This design was run with modified .lib files in place of the original ASAP7 PDK's. Gate delays, capacitances and power were changed (see the excerpt below), so these are not the results of the original ASAP7. The PDK's .lef, .gds and wire RC files are unchanged.

### src/rtl/ula_multiciclo.sv
// Multi-cycle ALU: arithmetic/logic ops finish in one cycle, shifts iterate one bit
// per cycle behind a start/busy/done handshake.
module ula_multiciclo #(
  parameter int WIDTH   = 32,
  parameter int SHAMT_W = 5
) (
  input  logic               clk,
  input  logic               rst_n,
  input  logic               start,
  input  logic [3:0]         ula_select,
  input  logic [WIDTH-1:0]   op_a,
  input  logic [WIDTH-1:0]   op_b,
  output logic [WIDTH-1:0]   result,
  output logic               zero,
  output logic               busy,
  output logic               done
);

  localparam logic [3:0] OP_ADD = 4'b0001, OP_SUB = 4'b0010, OP_SLL = 4'b0011,
                         OP_SLT = 4'b0100, OP_SLTU = 4'b0101, OP_SRL = 4'b0110,
                         OP_SRA = 4'b0111, OP_XOR = 4'b1000, OP_OR = 4'b1001,
                         OP_AND = 4'b1010, OP_LUI = 4'b1011, OP_AUIPC = 4'b1100;

  typedef enum logic {IDLE, SHIFT} state_t;

  state_t             state, state_nx;
  logic [WIDTH-1:0]   shreg, shreg_nx, result_nx, shifted;
  logic [3:0]         op, op_nx;
  logic [SHAMT_W-1:0] count, count_nx;
  logic               zero_nx, done_nx, is_shift;

  function automatic logic [WIDTH-1:0] alu_op(input logic [3:0] sel,
                                               input logic [WIDTH-1:0] a,
                                               input logic [WIDTH-1:0] b);
    logic signed [WIDTH-1:0] sa, sb;
    logic [WIDTH-1:0] r;
    sa = a;
    sb = b;
    r  = '0;
    case (sel)
      OP_ADD, OP_AUIPC: r = a + b;
      OP_SUB:           r = a - b;
      OP_SLT:           r = {{(WIDTH-1){1'b0}}, (sa < sb)};
      OP_SLTU:          r = {{(WIDTH-1){1'b0}}, (a < b)};
      OP_XOR:           r = a ^ b;
      OP_OR:            r = a | b;
      OP_AND:           r = a & b;
      OP_LUI:           r = b;
      default:          r = '0;
    endcase
    return r;
  endfunction

  function automatic logic [WIDTH-1:0] shift_step(input logic [3:0] sel,
                                                  input logic [WIDTH-1:0] v);
    logic [WIDTH-1:0] r;
    case (sel)
      OP_SLL:  r = {v[WIDTH-2:0], 1'b0};
      OP_SRA:  r = {v[WIDTH-1], v[WIDTH-1:1]};
      default: r = {1'b0, v[WIDTH-1:1]};
    endcase
    return r;
  endfunction

  assign is_shift = (ula_select == OP_SLL) || (ula_select == OP_SRL) ||
                    (ula_select == OP_SRA);
  assign shifted  = shift_step(op, shreg);
  assign busy     = (state == SHIFT);

  always_comb begin
    state_nx  = state;
    shreg_nx  = shreg;
    op_nx     = op;
    count_nx  = count;
    result_nx = result;
    zero_nx   = zero;
    done_nx   = 1'b0;
    case (state)
      IDLE: begin
        if (start) begin
          if (is_shift) begin
            shreg_nx = op_a;
            op_nx    = ula_select;
            count_nx = op_b[SHAMT_W-1:0];
            if (op_b[SHAMT_W-1:0] == '0) begin
              result_nx = op_a;
              zero_nx   = (op_a == '0);
              done_nx   = 1'b1;
            end else begin
              state_nx = SHIFT;
            end
          end else begin
            result_nx = alu_op(ula_select, op_a, op_b);
            zero_nx   = (result_nx == '0);
            done_nx   = 1'b1;
          end
        end
      end
      SHIFT: begin
        shreg_nx = shifted;
        count_nx = count - 1'b1;
        // Last step: commit the shifted value directly rather than waiting a cycle.
        if (count == SHAMT_W'(1)) begin
          result_nx = shifted;
          zero_nx   = (shifted == '0);
          done_nx   = 1'b1;
          state_nx  = IDLE;
        end
      end
      default: state_nx = IDLE;
    endcase
  end

  always_ff @(posedge clk or negedge rst_n) begin
    if (!rst_n) begin
      state  <= IDLE;
      shreg  <= '0;
      op     <= '0;
      count  <= '0;
      result <= '0;
      zero   <= 1'b1;
      done   <= 1'b0;
    end else begin
      state  <= state_nx;
      shreg  <= shreg_nx;
      op     <= op_nx;
      count  <= count_nx;
      result <= result_nx;
      zero   <= zero_nx;
      done   <= done_nx;
    end
  end

endmodule

### config.mk
export PLATFORM = asap7
export DESIGN_NAME = ula_multiciclo
export DESIGN_NICKNAME = d
export VERILOG_FILES = /design/src/rtl/ula_multiciclo.sv
export SDC_FILE = /design/constraint.sdc
export NUM_CORES = 1
export LEC_CHECK = 0
export ABC_AREA = 1
export BUFFER_PORTS_ARGS = -buffer_cell BUFx2_ASAP7_75t_R
export CORE_ASPECT_RATIO = 1.75
export CORE_UTILIZATION = 57
export CORNER = TC
export CTS_CLUSTER_SIZE = 20
export DETAILED_ROUTE_END_ITERATION = 8
export HOLD_SLACK_MARGIN = 10.0
export PLACE_DENSITY = 0.81
export SLEW_MARGIN = 15
export SYNTH_ARGS = -nofsm -noshare
export SYNTH_HDL_FRONTEND = slang
export SYNTH_SLANG_ARGS = --single-unit
export TC_NLDM_LIB_FILES = /design/modified/asap7sc7p5t_AO_RVT_TT_nldm_211120.lib /design/modified/asap7sc7p5t_INVBUF_RVT_TT_nldm_220122.lib /design/modified/asap7sc7p5t_OA_RVT_TT_nldm_211120.lib /design/modified/asap7sc7p5t_SIMPLE_RVT_TT_nldm_211120.lib /design/modified/asap7sc7p5t_SEQ_RVT_TT_nldm_220123.lib
### constraint.sdc
# times in ps, capacitances in fF
create_clock -name clk -period 340 [get_ports clk]
set_input_delay 68 -clock clk [delete_from_list [all_inputs] [get_ports clk]]
set_output_delay 68 -clock clk [all_outputs]
set_load 1 [all_outputs]
### asap7_excerpts/config.mk
# Excerpt of asap7/config.mk
# The design's config.mk overrides what is set with ?=.
export DONT_USE_CELLS          = *x1p*_ASAP7* *xp*_ASAP7*
export DONT_USE_CELLS          += SDF* ICG*
export IO_PLACER_H             ?= M4
export IO_PLACER_V             ?= M5
export MIN_ROUTING_LAYER       ?= M2
export MIN_CLK_ROUTING_LAYER   ?= M4
export MAX_ROUTING_LAYER       ?= M7
### asap7_excerpts/tech.lef
# Excerpt of asap7/lef/asap7_tech_1x_201209.lef
LAYER M2
  TYPE ROUTING ;
  DIRECTION HORIZONTAL ;
  WIDTH 0.018 ;
  PITCH 0.045 0.036 ;
END M2
LAYER M3
  TYPE ROUTING ;
  DIRECTION VERTICAL ;
  PITCH 0.036 ;
  WIDTH 0.018 ;
END M3
LAYER M4
  TYPE ROUTING ;
  DIRECTION HORIZONTAL ;
  PITCH 0.048 ;
  WIDTH 0.024 ;
END M4
LAYER M5
  TYPE ROUTING ;
  DIRECTION VERTICAL ;
  PITCH 0.048 ;
  WIDTH 0.024 ;
END M5
LAYER M6
  TYPE ROUTING ;
  DIRECTION HORIZONTAL ;
  PITCH 0.064 ;
  WIDTH 0.032 ;
END M6
LAYER M7
  TYPE ROUTING ;
  DIRECTION VERTICAL ;
  PITCH 0.064 ;
  WIDTH 0.032 ;
  TYPE ROUTING ;
  DIRECTION VERTICAL ;
END M7
# Excerpt of asap7/lef/asap7sc7p5t_28_R_1x_220121a.lef
SITE asap7sc7p5t
  CLASS CORE ;
  SIZE 0.054 BY 0.270 ;
END asap7sc7p5t
### asap7_excerpts/setRC.tcl
# Excerpt of asap7/setRC.tcl
# Resistance in kohm and capacitance in fF, per um of wire. Final timing uses extracted values instead.
set_layer_rc -layer M2 -resistance 4.62311E-02 -capacitance 1.84542E-01
set_layer_rc -layer M3 -resistance 3.63251E-02 -capacitance 1.53955E-01
set_layer_rc -layer M4 -resistance 2.03083E-02 -capacitance 1.89434E-01
set_layer_rc -layer M5 -resistance 1.93005E-02 -capacitance 1.71593E-01
set_layer_rc -layer M6 -resistance 1.18619E-02 -capacitance 1.76146E-01
set_layer_rc -layer M7 -resistance 1.25311E-02 -capacitance 1.47030E-01
set_wire_rc -signal -resistance 3.23151E-02 -capacitance 1.73323E-01
set_wire_rc -clock -resistance 5.13971E-02 -capacitance 1.44549E-01
### asap7_excerpts/modified/cells.lib
/* modified .lib: these are not the original PDK's values */
/* Excerpt of the modified library that the flow read. It holds, for a selection of cell families,
   the type with the most instances after synthesis of run 1. Some cells of the worst setup path
   after layout of run 1 are included. Some of that path's arcs have their delay table, with only
   the index points near the path's slews and loads. Of an arc's conditions, only those that set its
   delay on the path are kept. Further tables are examples, with their first few index points only.
   Units and nominal conditions, the same in each file, are given once. Everything else is left out.
   */
/* /design/modified/asap7sc7p5t_AO_RVT_TT_nldm_211120.lib (modified) */
library (asap7sc7p5t_AO_RVT_TT_nldm_211120) {
  delay_model : table_lookup;
  capacitive_load_unit (1,ff);
  leakage_power_unit : "1pW";
  time_unit : "1ps";
  voltage_unit : "1V";
  nom_voltage : 0.7;
  lu_table_template (delay_template_7x7_x1) {
    variable_1 : input_net_transition;
    variable_2 : total_output_net_capacitance;
  }
  cell (AO21x1_ASAP7_75t_R) {
    area : 0.08748;
    leakage_power () {
      value : 209.906;
    }
    pin (Y) {
      direction : output;
      function : "(A1 * A2) + (B)";
      timing () {
        related_pin : "A1";
        timing_sense : positive_unate;
        timing_type : combinational;
        cell_rise (delay_template_7x7_x1) {
          index_1 ("5, 10");
          index_2 ("0.72, 1.44, 2.88");
          values ( \
            "18.6796, 22.346, 29.0081", \
            "19.9208, 23.5854, 30.2414" \
          );
        }
      }
    }
    pin (A1) {
      direction : input;
      capacitance : 0.695031;
    }
    pin (A2) {
      direction : input;
      capacitance : 0.712525;
    }
    pin (B) {
      direction : input;
      capacitance : 0.713421;
    }
  }
}
/* /design/modified/asap7sc7p5t_INVBUF_RVT_TT_nldm_220122.lib (modified) */
library (asap7sc7p5t_INVBUF_RVT_TT_nldm_211120) {
  lu_table_template (delay_template_7x7_x1) {
    variable_1 : input_net_transition;
    variable_2 : total_output_net_capacitance;
  }
  cell (BUFx2_ASAP7_75t_R) {
    area : 0.0729;
    leakage_power () {
      value : 222.374;
    }
    pin (Y) {
      direction : output;
      function : "A";
      timing () {
        related_pin : "A";
        timing_sense : positive_unate;
        timing_type : combinational;
        cell_fall (delay_template_7x7_x1) {
          index_1 ("5, 10, 20");
          index_2 ("2.88, 5.76");
          values ( \
            "17.6445, 21.96", \
            "19.0443, 23.3602", \
            "21.9917, 26.2527" \
          );
        }
      }
    }
    pin (A) {
      direction : input;
      capacitance : 0.45948;
    }
  }
  cell (INVx1_ASAP7_75t_R) {
    area : 0.04374;
    leakage_power () {
      value : 67.5296;
    }
    pin (Y) {
      direction : output;
      function : "!A";
      timing () {
        related_pin : "A";
        timing_sense : negative_unate;
        timing_type : combinational;
        cell_fall (delay_template_7x7_x1) {
          index_1 ("20, 40, 80");
          index_2 ("1.44, 2.88");
          values ( \
            "13.6418, 18.7697", \
            "18.1791, 25.0749", \
            "24.1923, 33.8605" \
          );
        }
      }
    }
    pin (A) {
      direction : input;
      capacitance : 0.626127;
    }
  }
}
/* /design/modified/asap7sc7p5t_OA_RVT_TT_nldm_211120.lib (modified) */
library (asap7sc7p5t_OA_RVT_TT_nldm_211120) {
  lu_table_template (delay_template_7x7_x1) {
    variable_1 : input_net_transition;
    variable_2 : total_output_net_capacitance;
  }
  cell (OAI21x1_ASAP7_75t_R) {
    area : 0.11664;
    leakage_power () {
      value : 242.347;
    }
    pin (Y) {
      direction : output;
      function : "(!A1 * !A2) + (!B)";
      timing () {
        related_pin : "A1";
        timing_sense : negative_unate;
        timing_type : combinational;
        cell_rise (delay_template_7x7_x1) {
          index_1 ("5, 10");
          index_2 ("0.72, 1.44");
          values ( \
            "10.2283, 13.0496", \
            "11.7301, 14.5797" \
          );
        }
      }
    }
    pin (A1) {
      direction : input;
      capacitance : 1.33488;
    }
    pin (A2) {
      direction : input;
      capacitance : 1.143;
    }
    pin (B) {
      direction : input;
      capacitance : 1.50083;
    }
  }
}
/* /design/modified/asap7sc7p5t_SIMPLE_RVT_TT_nldm_211120.lib (modified) */
library (asap7sc7p5t_SIMPLE_RVT_TT_nldm_211120) {
  lu_table_template (delay_template_7x7_x1) {
    variable_1 : input_net_transition;
    variable_2 : total_output_net_capacitance;
  }
  power_lut_template (power_template_7x7_x1) {
    variable_1 : input_transition_time;
    variable_2 : total_output_net_capacitance;
  }
  cell (AND2x2_ASAP7_75t_R) {
    area : 0.08748;
    leakage_power () {
      value : 302.568;
    }
    pin (Y) {
      direction : output;
      function : "(A * B)";
      timing () {
        related_pin : "A";
        timing_sense : positive_unate;
        timing_type : combinational;
        cell_rise (delay_template_7x7_x1) {
          index_1 ("5, 10, 20");
          index_2 ("1.44, 2.88");
          values ( \
            "24.7232, 29.2821", \
            "26.2643, 30.8095", \
            "29.2015, 33.7389" \
          );
        }
      }
    }
    pin (A) {
      direction : input;
      capacitance : 0.512326;
    }
    pin (B) {
      direction : input;
      capacitance : 0.557901;
    }
  }
  cell (FAx1_ASAP7_75t_R) {
    area : 0.20412;
    pin (CON) {
      direction : output;
      function : "(!A * !B) + (!A * !CI) + (!B * !CI)";
      timing () {
        related_pin : "B";
        timing_sense : negative_unate;
        timing_type : combinational;
        when : "(!A * CI)";
        cell_rise (delay_template_7x7_x1) {
          index_1 ("5, 10");
          index_2 ("0.72, 1.44, 2.88, 5.76");
          values ( \
            "16.1689, 20.6928, 29.5376, 47.023", \
            "17.1852, 21.7342, 30.6424, 48.1748" \
          );
        }
      }
    }
    pin (SN) {
      direction : output;
      function : "(A * B * !CI) + (A * !B * CI) + (!A * B * CI) + (!A * !B * !CI)";
    }
    pin (A) {
      direction : input;
      capacitance : 2.08273;
    }
    pin (B) {
      direction : input;
      capacitance : 2.27625;
    }
    pin (CI) {
      direction : input;
      capacitance : 1.70368;
    }
  }
  cell (MAJx2_ASAP7_75t_R) {
    area : 0.13122;
    leakage_power () {
      value : 243.835;
    }
    pin (Y) {
      direction : output;
      function : "(A * B) + (A * C) + (B * C)";
    }
    pin (A) {
      direction : input;
      capacitance : 0.681285;
    }
    pin (B) {
      direction : input;
      capacitance : 1.28559;
    }
    pin (C) {
      direction : input;
      capacitance : 1.09327;
    }
  }
  cell (NAND2x1_ASAP7_75t_R) {
    area : 0.08748;
    leakage_power () {
      value : 89.4108;
    }
    pin (Y) {
      direction : output;
      function : "(!A) + (!B)";
      timing () {
        related_pin : "A";
        timing_sense : negative_unate;
        timing_type : combinational;
        cell_fall (delay_template_7x7_x1) {
          index_1 ("5, 10, 20");
          index_2 ("0.72, 1.44, 2.88");
          values ( \
            "6.73178, 8.62704, 12.3568", \
            "7.9311, 9.84654, 13.5972", \
            "9.57303, 11.8268, 15.8289" \
          );
        }
      }
      internal_power () {
        related_pin : "B";
        rise_power (power_template_7x7_x1) {
          index_1 ("5, 10");
          index_2 ("0.72, 1.44, 2.88");
          values ( \
            "0.290843, 0.302412, 0.311783", \
            "0.2794, 0.288465, 0.29895" \
          );
        }
      }
    }
    pin (A) {
      direction : input;
      capacitance : 1.15851;
    }
    pin (B) {
      direction : input;
      capacitance : 1.15869;
    }
  }
  cell (NOR2x1_ASAP7_75t_R) {
    area : 0.08748;
    leakage_power () {
      value : 141.969;
    }
    pin (Y) {
      direction : output;
      function : "(!A * !B)";
      timing () {
        related_pin : "A";
        timing_sense : negative_unate;
        timing_type : combinational;
        cell_fall (delay_template_7x7_x1) {
          index_1 ("5, 10, 20");
          index_2 ("1.44, 2.88, 5.76");
          values ( \
            "7.56443, 10.7571, 17.0916", \
            "8.67603, 11.8691, 18.2522", \
            "11.006, 14.2691, 20.5446" \
          );
        }
      }
      timing () {
        related_pin : "B";
        timing_sense : negative_unate;
        timing_type : combinational;
        cell_fall (delay_template_7x7_x1) {
          index_1 ("10, 20");
          index_2 ("0.72, 1.44");
          values ( \
            "6.0708, 7.73294", \
            "7.82701, 9.93885" \
          );
        }
      }
      internal_power () {
        related_pin : "B";
        rise_power (power_template_7x7_x1) {
          index_1 ("5, 10, 20");
          index_2 ("0.72, 1.44");
          values ( \
            "0.239485, 0.244179", \
            "0.231893, 0.239114", \
            "0.226679, 0.230527" \
          );
        }
      }
    }
    pin (A) {
      direction : input;
      capacitance : 1.08147;
    }
    pin (B) {
      direction : input;
      capacitance : 1.09855;
    }
  }
  cell (OR3x1_ASAP7_75t_R) {
    area : 0.08748;
    leakage_power () {
      value : 115.58;
    }
    pin (Y) {
      direction : output;
      function : "(A) + (B) + (C)";
      timing () {
        related_pin : "A";
        timing_sense : positive_unate;
        timing_type : combinational;
        cell_rise (delay_template_7x7_x1) {
          index_1 ("5, 10, 20");
          index_2 ("0.72, 1.44, 2.88");
          values ( \
            "11.442, 14.0739, 19.0754", \
            "12.8831, 15.51, 20.5194", \
            "15.3556, 17.9889, 23.0038" \
          );
        }
      }
    }
    pin (A) {
      direction : input;
      capacitance : 0.733471;
    }
    pin (B) {
      direction : input;
      capacitance : 0.685797;
    }
    pin (C) {
      direction : input;
      capacitance : 0.686152;
    }
  }
  cell (TIEHIx1_ASAP7_75t_R) {
    area : 0.04374;
    leakage_power () {
      value : 0.859296;
    }
    pin (H) {
      direction : output;
      function : "1";
    }
  }
  cell (XOR2x2_ASAP7_75t_R) {
    area : 0.16038;
    leakage_power () {
      value : 368.514;
    }
    pin (Y) {
      direction : output;
      function : "(A * !B) + (!A * B)";
      timing () {
        related_pin : "A";
        timing_sense : negative_unate;
        timing_type : combinational;
        when : "B";
        cell_rise (delay_template_7x7_x1) {
          index_1 ("5, 10, 20, 40");
          index_2 ("1.44, 2.88");
          values ( \
            "40.208, 44.9726", \
            "42.2476, 47.0038", \
            "46.3176, 51.023", \
            "52.7944, 57.5467" \
          );
        }
      }
    }
    pin (A) {
      direction : input;
      capacitance : 1.11421;
    }
    pin (B) {
      direction : input;
      capacitance : 1.17616;
    }
  }
}
/* /design/modified/asap7sc7p5t_SEQ_RVT_TT_nldm_220123.lib (modified) */
library (asap7sc7p5t_SEQ_RVT_TT_nldm_220123) {
  lu_table_template (delay_template_7x7) {
    variable_1 : input_net_transition;
    variable_2 : total_output_net_capacitance;
  }
  power_lut_template (passive_power_template_7x1) {
    variable_1 : input_transition_time;
  }
  cell (DFFASRHQNx1_ASAP7_75t_R) {
    area : 0.37908;
    leakage_power () {
      value : 378.007;
    }
    pin (QN) {
      direction : output;
      function : "IQN";
      timing () {
        related_pin : "CLK";
        timing_sense : non_unate;
        timing_type : rising_edge;
        cell_rise (delay_template_7x7) {
          index_1 ("5, 10");
          index_2 ("0.72, 1.44, 2.88");
          values ( \
            "36.9259, 40.6603, 46.8012", \
            "38.1677, 41.9008, 48.0459" \
          );
        }
      }
    }
    pin (CLK) {
      direction : input;
      capacitance : 0.425867;
      internal_power () {
        when : "(!D * !RESETN * !SETN * !QN)";
        rise_power (passive_power_template_7x1) {
          index_1 ("5, 10");
          values ( \
            "0.392511, 0.388239" \
          );
        }
      }
    }
    pin (D) {
      direction : input;
      capacitance : 0.516745;
    }
    pin (RESETN) {
      direction : input;
      capacitance : 0.680607;
    }
    pin (SETN) {
      direction : input;
      capacitance : 0.993094;
    }
    ff (IQN,IQNN) {
      clear : "!SETN";
      clocked_on : "CLK";
      next_state : "!D";
      preset : "!RESETN";
    }
  }
}
The following results are with the modified .lib, not the original.
* Use of the excerpt's cells after synthesis of run 1
** Instances and area
- NOR2x1 :: number 516, total area 45.140 um^2
- INVx1 :: number 255, total area 11.154 um^2
- NAND2x1 :: number 151, total area 13.209 um^2
- AO21x1 :: number 89, total area 7.786 um^2
- DFFASRHQNx1 :: number 76, total area 28.810 um^2
- OAI21x1 :: number 71, total area 8.281 um^2
- OR3x1 :: number 39, total area 3.412 um^2
- AND2x2 :: number 35, total area 3.062 um^2
- BUFx2 :: number 32, total area 2.333 um^2
- MAJx2 :: number 26, total area 3.412 um^2
- XOR2x2 :: number 9, total area 1.443 um^2
- FAx1 :: number 2, total area 0.408 um^2
- TIEHIx1 :: number 1, total area 0.044 um^2
- types not in the excerpt (33) :: number 569, total area 70.698 um^2
- total :: number 1871, total area 199.192 um^2

* Cell delays on the worst setup path of the routed design of run 1
Loads are pin plus wire capacitance. Wire resistance can move a delay away from a plain table lookup.
** Launch
- Kind :: input to register
- Input arrival :: 68.0 ps
** Arcs
- BUFx2 :: timing arc A to Y, transitions fall to fall, input wire delay 0.0 ps, slew at the input 0.1 ps, output load 4.43 fF, cell delay 18.2 ps
- BUFx6f :: timing arc A to Y, transitions fall to fall, input wire delay 0.9 ps, slew at the input 17.2 ps, output load 5.09 fF, cell delay 17.8 ps
- FAx1 :: timing arc B to CON, transitions fall to rise, input wire delay 0.6 ps, slew at the input 9.3 ps, output load 1.77 fF, cell delay 23.5 ps
- INVx1 :: timing arc A to Y, transitions rise to fall, input wire delay 0.2 ps, slew at the input 38.8 ps, output load 2.04 fF, cell delay 20.6 ps
- NOR3x1 :: timing arc A to Y, transitions fall to rise, input wire delay 0.3 ps, slew at the input 24.0 ps, output load 2.78 fF, cell delay 15.2 ps
- NOR2x2 :: timing arc B to Y, transitions rise to fall, input wire delay 0.5 ps, slew at the input 22.7 ps, output load 6.57 fF, cell delay 14.7 ps
- NOR2x2 :: timing arc B to Y, transitions fall to rise, input wire delay 0.4 ps, slew at the input 19.3 ps, output load 2.52 fF, cell delay 9.9 ps
- NOR2x2 :: timing arc B to Y, transitions rise to fall, input wire delay 0.3 ps, slew at the input 12.2 ps, output load 5.76 fF, cell delay 11.3 ps
- XOR2x2 :: timing arc A to Y, transitions fall to rise, input wire delay 0.5 ps, slew at the input 19.1 ps, output load 1.31 fF, cell delay 45.5 ps
- NOR2x1 :: timing arc A to Y, transitions rise to fall, input wire delay 0.1 ps, slew at the input 15.0 ps, output load 1.87 fF, cell delay 10.7 ps
- NOR3x1 :: timing arc A to Y, transitions fall to rise, input wire delay 0.3 ps, slew at the input 12.8 ps, output load 2.28 fF, cell delay 11.8 ps
- NAND2x1 :: timing arc B to Y, transitions rise to fall, input wire delay 0.3 ps, slew at the input 18.6 ps, output load 1.54 fF, cell delay 11.7 ps
- NOR3x1 :: timing arc A to Y, transitions fall to rise, input wire delay 0.1 ps, slew at the input 13.8 ps, output load 1.70 fF, cell delay 10.5 ps
- NAND2x1 :: timing arc B to Y, transitions rise to fall, input wire delay 0.2 ps, slew at the input 15.4 ps, output load 2.28 fF, cell delay 12.8 ps
- NOR2x1 :: timing arc B to Y, transitions fall to rise, input wire delay 0.5 ps, slew at the input 17.3 ps, output load 1.24 fF, cell delay 9.4 ps
- NAND2x1 :: timing arc A to Y, transitions rise to fall, input wire delay 0.1 ps, slew at the input 11.5 ps, output load 1.18 fF, cell delay 9.4 ps
- NOR2x1 :: timing arc B to Y, transitions fall to rise, input wire delay 0.1 ps, slew at the input 10.8 ps, output load 1.20 fF, cell delay 8.0 ps
- NOR2x1 :: timing arc B to Y, transitions rise to fall, input wire delay 0.1 ps, slew at the input 10.3 ps, output load 1.17 fF, cell delay 7.1 ps
- NOR2x1 :: timing arc B to Y, transitions fall to rise, input wire delay 0.1 ps, slew at the input 10.2 ps, output load 1.16 fF, cell delay 7.8 ps
- NOR2x1 :: timing arc B to Y, transitions rise to fall, input wire delay 0.1 ps, slew at the input 16.3 ps, output load 1.26 fF, cell delay 8.6 ps
- NOR2x1 :: timing arc B to Y, transitions fall to rise, input wire delay 0.1 ps, slew at the input 10.8 ps, output load 0.61 fF, cell delay 6.3 ps
** At the end point
- Data arrival time :: 364.7 ps
- Data required time :: 369.7 ps
- Slack :: 4.9 ps

The following results are with the modified .lib, not the original.
==> results of run 1 <==
==> report_power, final <==
group | leakage, nW | internal (mW) | switching (mW)
Clock | 4.33 | 0.142 | 0.0959
Sequential | 16.6 | 0.607 | 0.0684
Combinational | 316 | 0.917 | 0.918
Total | 337 | 1.67 | 1.08
==> layout by cell type, fill, tap and decap left out, types with 4 or more instances in the layout <==
master,count
NOR2x1,508
BUFx3,466
INVx1,248
NAND2x1,144
NOR3x1,128
BUFx2,102
NOR2x2,94
AO21x1,89
DFFASRHQNx1,76
TIEHIx1,76
OAI21x1,71
OA21x2,69
INVx2,65
BUFx6f,50
OR3x1,39
AOI21x1,37
AND2x2,35
AO221x1,34
MAJx2,26
NAND2x2,21
INVx3,17
INVx4,12
OR4x1,12
OA22x2,10
OR2x2,10
XOR2x2,9
BUFx8,9
OA211x2,7
AOI22x1,6
INVx5,4
AND5x1,4
==> layer usage <==
layer	track usage [%]	vias up	part of all wire [%]
M3	41.59	1439	56
M5	7.740	8	6.8
M1	-	7038	-
M2	30.18	9672	25
M4	2.365	297	12
M6	0.1020	6	0.098
M7	0.2614	-	0.18
==> kinds of logic (layout without fill, tap and decap cells) <==
group | count (synthesis) | count (layout) | synth area share [%]
AND/OR/NAND/NOR | 1004 | 1004 | 51.91
buffers and inverters | 422 | 977 | 12.46
AO/OA/AOI/OAI | 330 | 330 | 18.42
flip-flops | 76 | 76 | 14.46
adder cells (fa/ha/maj) | 28 | 28 | 1.918
XOR/XNOR | 10 | 10 | 0.8125
other | 1 | 76 | 0.02196
==> repair_timing <==
action | 4_1_cts | 5_1_grt
setup buffers | 0 | 3
gates resized for setup | 0 | 9
setup endpoints to repair | 0 | 4
==> per-stage QoR <==
stage	worst slack [ps]	cell area, sq um	power [mW]	cells	TNS (ps)
2_1_floorplan	-0.1547	203.5	2.019	1946	-0.1547
3_3_place_gp	-27.76	256.1	2.463	2664	-464.3
3_5_place_dp	-40.33	256.1	2.493	2664	-717.3
4_1_cts	3.718	258.2	2.729	2680	0
5_1_grt	-0.9151	258.7	2.810	2683	-0.9151
6_report	4.928	258.7	2.749	2683	0
==> synthesized netlist by cell type (all sizes together) (6+ instances only) <==
cell and instances:
INV 342, MAJ 26, OR4 12, BUF 80, XOR2 10, OA21 69, AO221 34, AND2 35
NAND2 165, OR3 40, OR2 10, NOR3 128, OA211 7, AO21 90, NOR2 602, OA22 10
AOI21 37, OAI21 71, AOI22 6, DFFASRHQN 76
==> cell type report <==
| type | instances | area share (%) |
|---|---|---|
| clock inverter | 6 | 0.1691 |
| timing repair buffer | 619 | 21.49 |
| tap | 182 | 2.051 |
| tie | 76 | 1.285 |
| multi-input combinational | 1372 | 56.58 |
| clock buffer | 10 | 0.6537 |
| inverter | 342 | 6.632 |
| sequential | 76 | 11.13 |
==> sequential cells by signal, summed over array words and instances (netlist names) <==
name,flops
shreg,32
done,1
zero,1
busy,1
result,32
count,5
op,4
==> final timing paths <==
check,startpoint,to,slack [ps],cells after the start
worst max-delay path,op_b[1],zero,5,21
worst min-delay path,rst_n,result[26],37,1
worst max register to register,op[2],zero,25,11
worst min register to register,op[3],op[3],43,1
max in group asynchronous,rst_n,result[3],215,2
min in group clk,op[3],op[3],43,1
==> summary.md, run 1 <==
| Metric | Value |
|---|---|
| Status | `finished clean` |
| Buf/Inv on CP | `3` |
| Cell chain of the critical path | `BUFx2, BUFx6f, FAx1, INVx1, NOR3x1, NOR2x2, NOR2x2, NOR2x2, XOR2x2, NOR2x1, NOR3x1, NAND2x1, NOR3x1, NAND2x1, NOR2x1, NAND2x1, NOR2x1, NOR2x1, NOR2x1, NOR2x1, NOR2x1` |
| Hold WS | `37.28 ps` |
| Synthesized instance count | `~1,900` |
| Overflow after GRT | `0` |
| Initial Utilization | `57.52%` |
| Slew Limit Fails | `0` |
| M4 wire length | `733 microns` |
| Cell Area, Synth | `199.2 sq um` |
| Yosys top cell area share | `~23%` |
| Count of cell types in the netlist | `46` |
| Synth Warn # | `1` |
| Pin count of the biggest net entering global routing | `52` |
| Multi-input logic area | `146.4 sq um` |
| Pleak | `336.8 nW` |
| DRT iter0 DRCs | `303` |
| Vias in the first global route | `17,979` |
| GRT Total Usage | `17.14%` |
| Drt pass-1 iters | `4` |
| HPWL after detailed placement | `5489 microns` |
| PortBufs | `105` |
| CP Launch Type | `primary input` |
| Final hold violations | `0` |
| Die height | `26.73 microns` |
| F_max | `2.984 GHz` |
| CP most frequent cell | `NOR2x1` |
| Layout Skew | `around 3.4 ps` |
| Vias | `18,460` |
| Wire length on M3 | `3446 microns` |
| Power Dens Cells | `10,630 mW/mm^2` |
| Critical path fanouts, max | `4` |
| Crit. End Element | `flip-flop` |
| CTS tree | `built` |
| Routed wire length | `6139 microns` |
| Remaining DRCs | `0` |
| Cts hold-fix bufs | `0` |
| FILL cells | `1,600` |
| Worst EP arrival | `365 ps` |
| Flops & latches, synth | `76` |
| Slew @ Worst Pin | `112.9 ps` |
| Post-synth ARST share | `100.0%` |
| Worst rel slew slack | `about 65%` |
| Worst-skew pair later-pin latency | `44 ps` |
| DR vias/cell | `just under 7` |
| Final Wtd Congestion | `0.6757` |
| Top FF cell, synth | `DFFASRHQNx1` |
| Die width | `between 15 and 20 microns` |
| CTS Buf Count | `9` |
| Ratio of cells with drive above 1 in the final layout | `40.46%` |
| Row Count | `91` |
| Worst endpoint required time | `370 ps` |
| DR WL/cell | `2.288 microns` |
| First-pass GRT wire length | `between 9000 and 10,000 microns` |
| Core area | `346.3 sq um` |
| DRT M2 WL | `1521 microns` |
| Synth area leaders | `NOR2x1, DFFASRHQNx1, NOR3x1` |
| Slowest stage delay, CP | `46 ps` |
| Final nets | `2,569` |
| CTS Root Cell | `BUFx8` |
| Area growth, synth to finish | `29.89%` |
| Max IR drop VDD | `a little under 9000 uV` |
| Max Cap Viol | `0` |
| # setup viols final | `0` |
| CP max-delay cell | `XOR2x2` |
| Clk pin slew, worst setup/hold paths | `13 ps` |
| CTS Buffer Depth | `2` |
| CP delay by family, top | `simple AND/OR/NAND/NOR gates` |
| Syn avg cell area | `~0.11 sq um` |
| Io pins | `106` |
| Final period util | `98.55%` |
| Post-route ant nets | `0` |
| Clock sinks | `76` |
| Post-synthesis sequential area ratio | `between 10% and 20%` |
| H-tree Lvls | `3` |
| Register area | `around 29 sq um` |
| Fin util | `74.72%` |
| Minimum clock period | `335.1 ps` |
| # diodes | `0` |
| Die area | `431.2 sq um` |
| Crit Path Class | `primary input to flip-flop` |
| Top cell type by total area after synthesis | `NOR2x1` |
| Hold Path Class | `primary input to asynchronous set/reset pin` |
Note: power is estimated with default switching activity, not from simulation.
==> run 2: changes to the inputs <==
- CTS_BUF_LIST: default -> BUFx8_ASAP7_75t_R BUFx16f_ASAP7_75t_R
The following results are with the modified .lib, not the original.
==> summary.md, run 2 (same netlist as run 1, synthesis figures left out) <==
| Metric | Value |
|---|---|
| Status | `finished clean` |
| PortBufs | `105 (unchanged)` |
| Worst endpoint required time | `370 ps (about the same)` |
| CP delay by family, top | `simple AND/OR/NAND/NOR gates` |
| CP max-delay cell | `XOR2x2` |
| Final Wtd Congestion | `0.6757 (unchanged)` |
| Worst-skew pair later-pin latency | `44 ps (about the same)` |
| Commonest non-fill, non-tap cells in the layout | `NOR2x1, BUFx3, INVx1` |
| FILL cells | `1,600 (unchanged)` |
| Die area | `431.2 sq um (unchanged)` |
| Die width | `16.13 microns (unchanged)` |
| Crit Path Class | `primary input to flip-flop` |
| Die height | `26.73 microns (unchanged)` |
| Cell chain of the critical path | `BUFx2, BUFx6f, FAx1, INVx1, NOR3x1, NOR2x2, NOR2x2, NOR2x2, XOR2x2, NOR2x1, NOR3x1, NAND2x1, NOR3x1, NAND2x1, NOR2x1, NAND2x1, NOR2x1, NOR2x1, NOR2x1, NOR2x1, NOR2x1` |
| Worst EP arrival | `364 ps (about the same)` |
| Routed wire length | `6152 microns (+0.21%)` |
| # setup viols final | `0 (unchanged)` |
| Vias | `18,525 (+0.35%)` |
| DR vias/cell | `6.905 (+0.35%)` |
| Vias in the first global route | `17,971 (-0.044%)` |
| Cell area after placement | `256.1 sq um (unchanged)` |
| Layout Skew | `3.473 ps (+0.08997 ps)` |
| Final hold violations | `0 (unchanged)` |
| Row Count | `91 (unchanged)` |
| Power Dens Cells | `10,650 mW/mm^2 (+0.23%)` |
| Final instance area | `258.8 sq um (about the same)` |
| HPWL after detailed placement | `5489 microns (unchanged)` |
| Pleak | `337.0 nW (about the same)` |
| Pwr Total | `2.756 mW (+0.25%)` |
| Regs by FF count | `result (32), shreg (32), count (5)` |
| First-pass GRT wire length | `9182 microns (about the same)` |
| # diodes | `0 (unchanged)` |
| Buf/Inv on CP | `3 (unchanged)` |
| Register area | `28.81 sq um (unchanged)` |
| GRT Total Usage | `17.15% (about the same)` |
| Overflow after GRT | `0 (unchanged)` |
| CTS Buf Count | `9 (unchanged)` |
| Slowest stage delay, CP | `45 ps (about the same)` |
| F_max | `2.990 GHz (+0.18%)` |
| Initial Utilization | `57.52% (unchanged)` |
| CP Launch Type | `primary input` |
| Worst rel slew slack | `65.86% (+1.1 points)` |
| Hold WS | `37.66 ps (+0.3784 ps)` |
| Crit. End Element | `flip-flop` |
| Critical path fanouts, max | `4 (unchanged)` |
| Area growth, synth to finish | `29.92% (about the same)` |
| Slew @ Worst Pin | `109.3 ps (-3.672 ps)` |
| CTS tree | `built` |
| CTS Buffer Depth | `2 (unchanged)` |
| Remaining DRCs | `0 (unchanged)` |
| Core area | `346.3 sq um (unchanged)` |
| Final nets | `2,569 (unchanged)` |
| DRT iter0 DRCs | `325 (+7.3%)` |
| Pin count of the biggest net entering global routing | `52 (unchanged)` |
| Hold Path Class | `primary input to asynchronous set/reset pin` |
| CTS Root Cell | `BUFx8` |
| Drt pass-1 iters | `4 (unchanged)` |
| Clk pin slew, worst setup/hold paths | `13 ps (about the same)` |
| Ratio of cells with drive above 1 in the final layout | `40.46% (unchanged)` |
| Minimum clock period | `334.5 ps (-0.6048 ps)` |
| Multi-input logic area | `146.4 sq um (unchanged)` |
| Post-route ant nets | `0 (unchanged)` |
| Commonest non-fill, non-tap cell in the layout | `NOR2x1` |
| Max Cap Viol | `0 (unchanged)` |
| H-tree Lvls | `3 (unchanged)` |
| Slew Limit Fails | `0 (unchanged)` |
| Clock sinks | `76 (unchanged)` |
| CP most frequent cell | `NOR2x1` |
| Io pins | `106 (unchanged)` |
| Max IR drop VDD | `8763 uV (-0.53%)` |
| Cts hold-fix bufs | `0 (unchanged)` |
| Final period util | `98.37% (-0.18 points)` |
| DR WL/cell | `2.293 microns (+0.21%)` |
run 2: cell type report:
class	instances	area share, %
Multi-Input combinational cell	1372	56.57
Timing Repair Buffer	619	21.49
Sequential cell	76	11.13
Inverter	342	6.631
Tap cell	182	2.051
Tie cell	76	1.285
Clock buffer	10	0.6761
Clock inverter	6	0.1690
run 2: final timing paths:
check	start	endpoint	slack (ps)	cells after the start
worst min-delay path	rst_n	result[26]	38	1
worst max-delay path	op_b[1]	zero	6	21
max in group asynchronous	rst_n	result[6]	217	2
worst min register to register	op[3]	op[3]	43	1
min in group clk	op[3]	op[3]	43	1
worst max register to register	op[2]	zero	20	11
run 2: report_power, final:
part	leakage, nW	switching [mW]	internal (mW)
sequential	16.6	0.0686	0.607
clock	4.50	0.0962	0.148
combinational	316	0.919	0.917
total	337	1.08	1.67
run 2: what timing repair did:
action	CTS	global route
gates resized for setup	0	9
endpoints found under the setup margin	0	4
setup buffers	0	3
run 2: through the flow:
| stage | cells | util [%] | setup WS (ps) | TNS [ps] |
|---|---|---|---|---|
| 3_5_place_dp | 2664 | 73.95 | -40.33 | -717.3 |
| 5_1_grt | 2683 | 74.73 | -0.9151 | -0.9151 |
| 2_1_floorplan | 1946 | - | -0.1547 | -0.1547 |
| 6_report | 2683 | 74.73 | 5.533 | 0 |
| 3_3_place_gp | 2664 | 73.95 | -27.76 | -464.3 |
| 4_1_cts | 2680 | 74.58 | 3.718 | 0 |
run 2: worst reg2reg max path: cells and delay by family, from the launching register on:
family | cells | stage delay [ps]
and+or+nand+nor | 7 | 169
DFF | 1 | 54
buffers and inverters | 2 | 39
AOI/OAI and AO/OA | 2 | 46
run 2: metal layers:
metal	GRT usage, %	share of wire, %	up-vias	wire length [microns]
M1	-	-	7038	-
M2	30.22	25	9770	1545
M3	41.62	56	1422	3459
M4	2.347	12	287	711
M5	7.740	6.8	4	419
M6	0.1020	0.081	4	5
M7	0.2614	0.16	-	10
==> run 3: changes to the inputs <==
- REMOVE_ABC_BUFFERS: default -> 1
The following results are with the modified .lib, not the original.
==> summary.md, run 3 (same netlist as run 1, synthesis figures left out) <==
| Metric | Value |
|---|---|
| Crit. End Element | `flip-flop` |
| Setup_tns | `0 ps (unchanged)` |
| CTS Buffer Depth | `2 (unchanged)` |
| Die width | `16.13 microns (unchanged)` |
| Regs by FF count | `result (32), shreg (32), count (5)` |
| Commonest non-fill, non-tap cell in the layout | `NOR2x1` |
| Final hold violations | `0 (unchanged)` |
| PortBufs | `105 (unchanged)` |
| F_max | `2.999 GHz (+0.30%)` |
| GRT Total Usage | `16.17% (-0.98 points)` |
| DR WL/cell | `2.178 microns (-5.0%)` |
| Vias in the first global route | `17,456 (-2.9%)` |
| Minimum clock period | `333.5 ps (-0.9893 ps)` |
| Crit Path Class | `primary input to flip-flop` |
| First-pass GRT wire length | `8714 microns (-5.1%)` |
| Ratio of cells with drive above 1 in the final layout | `39.19% (-1.3 points)` |
| Post-Layout Cell Count | `2,657 (-0.97%)` |
| Worst EP arrival | `371 ps (+7 ps)` |
| Overflow after GRT | `0 (unchanged)` |
| CTS Root Cell | `BUFx8` |
| # setup viols final | `0 (unchanged)` |
| CTS Buf Count | `9 (unchanged)` |
| Cts hold-fix bufs | `0 (unchanged)` |
| Critical Path Sink | `result[0]` |
| Area growth, synth to finish | `28.50%` |
| Pin count of the biggest net entering global routing | `52 (unchanged)` |
| Placed insts | `2,637 (-1.0%)` |
| Critical path fanouts, max | `5 (+1)` |
| Final nets | `2,544 (-0.97%)` |
| Routed wire length | `5788 microns (-5.9%)` |
| Crit path from | `op_a[10]` |
| FILL cells | `1,663 (+3.9%)` |
| Worst rel slew slack | `66.06% (+0.21 points)` |
| Remaining DRCs | `0 (unchanged)` |
| Max Cap Viol | `0 (unchanged)` |
| Final period util | `98.08% (-0.29 points)` |
| H-tree Lvls | `3 (unchanged)` |
| Drt pass-1 iters | `4 (unchanged)` |
| CP Launch Type | `primary input` |
| FF-to-FF Start | `op[2]` |
| Io pins | `106 (unchanged)` |
| Fin util | `73.92% (-0.82 points)` |
| Slew Limit Fails | `0 (unchanged)` |
| Commonest non-fill, non-tap cells in the layout | `NOR2x1, BUFx3, INVx1` |
| DRT iter0 DRCs | `257 (-21%)` |
| Status | `finished clean` |
| Hold Path Class | `primary input to asynchronous set/reset pin` |
| Die height | `26.73 microns (unchanged)` |
| Reg2Reg Depth | `11 (unchanged)` |
| Final Wtd Congestion | `0.6683 (-1.1%)` |
| Clock sinks | `76 (unchanged)` |
| HPWL after detailed placement | `5171 microns (-5.8%)` |
| Row Count | `91 (unchanged)` |
| # diodes | `0 (unchanged)` |
| Power Dens Cells | `10,800 mW/mm^2 (+1.4%)` |
| Flop-to-flop setup slack | `24 ps (+4 ps)` |
| Slew @ Worst Pin | `108.6 ps (-0.6589 ps)` |
| Max IR drop VDD | `7816 uV (-11%)` |
| Pwr Total | `2.765 mW (+0.31%)` |
| Initial Utilization | `57.52% (unchanged)` |
| Worst endpoint required time | `378 ps (+8 ps)` |
| CTS tree | `built` |
| Post-route ant nets | `0 (unchanged)` |
| RSZ-0062 raised after global routing | `no` |
| Pleak | `331.0 nW (-1.8%)` |
| Layout Skew | `2.866 ps (-0.6071 ps)` |
| Clk pin slew, worst setup/hold paths | `12 ps (about the same)` |
| Die area | `431.2 sq um (unchanged)` |
| DR vias/cell | `6.802 (-1.5%)` |
| Vias | `18,073 (-2.4%)` |
| Worst-skew pair later-pin latency | `44 ps (about the same)` |
| Crit Reg-Reg Endpoint | `zero` |
| Core area | `346.3 sq um (unchanged)` |
## run 3: worst max-delay path, stage by stage
cell     delay [ps]
BUFx2            22
INVx2            17
NOR2x2           10
NOR2x2           15
INVx3            11
NOR2x1           10
NAND2x1          13
OR2x2            25
NOR2x2            9
NOR2x2           13
NOR2x2           13
NOR2x2           10
OAI21x1          18
NAND2x1          16
BUFx3            17
AO21x1           25
AO21x1           26
AO21x2           28
## run 3: repair_timing
action / in CTS / in global routing
endpoints found under the setup margin: 4 / 3
setup buffers: 0 / 5
pin swaps: 0 / 5
resized for setup: 1 / 5
hold endpoints to repair: 0 / 0
## run 3: worst min path at each step
stage / startpoint / to / slack (ps) / cells after the start
3_3_place_gp: op[3] / op[3] / 41 / 1
5_1_grt: rst_n / shreg[23] / 32 / 1
6_report: rst_n / shreg[28] / 32 / 1
3_5_place_dp: op[3] / op[3] / 42 / 1
4_1_cts: rst_n / shreg[21] / 31 / 1
2_1_floorplan: op[3] / op[3] / 39 / 1
## run 3: metal layers
metal / up-vias / track usage (%) / wire (microns)
M1: 6986 / - / -
M2: 9491 / 28.50 / 1465
M3: 1315 / 39.32 / 3227
M4: 277 / 2.292 / 669
M5: 2 / 7.225 / 417
M6: 2 / 0 / 0
M7: - / 0.1830 / 8
## run 3: cell type report
| class | instances | area (sq um) | area share, % |
|---|---|---|---|
| clock inverters | 4 | 0.2624 | 0.1025 |
| well taps | 182 | 5.307 | 2.073 |
| flip-flops and latches | 76 | 28.81 | 11.26 |
| tie cells | 76 | 3.324 | 1.299 |
| inverters | 342 | 17.03 | 6.653 |
| clock buffers | 11 | 2.070 | 0.8088 |
| multi-input cells | 1372 | 145.6 | 56.90 |
| repair buffers | 594 | 53.52 | 20.91 |
## run 3: stage by stage
step	cell area [sq um]	worst slack, ps	hold WS [ps]
after floorplan	194.6	-266.7	39.46
after global placement	253.0	-47.69	40.93
after detailed placement	253.0	-54.23	42.29
after CTS	255.3	2.902	31.22
after global routing	256.0	0.3706	31.78
final	256.0	6.522	31.79
## run 3: where the power goes
group          internal (mW)  total, mW  switching (mW)
Sequential             0.607      0.674          0.0667
Clock                  0.172      0.264          0.0919
Combinational          0.920       1.83           0.907
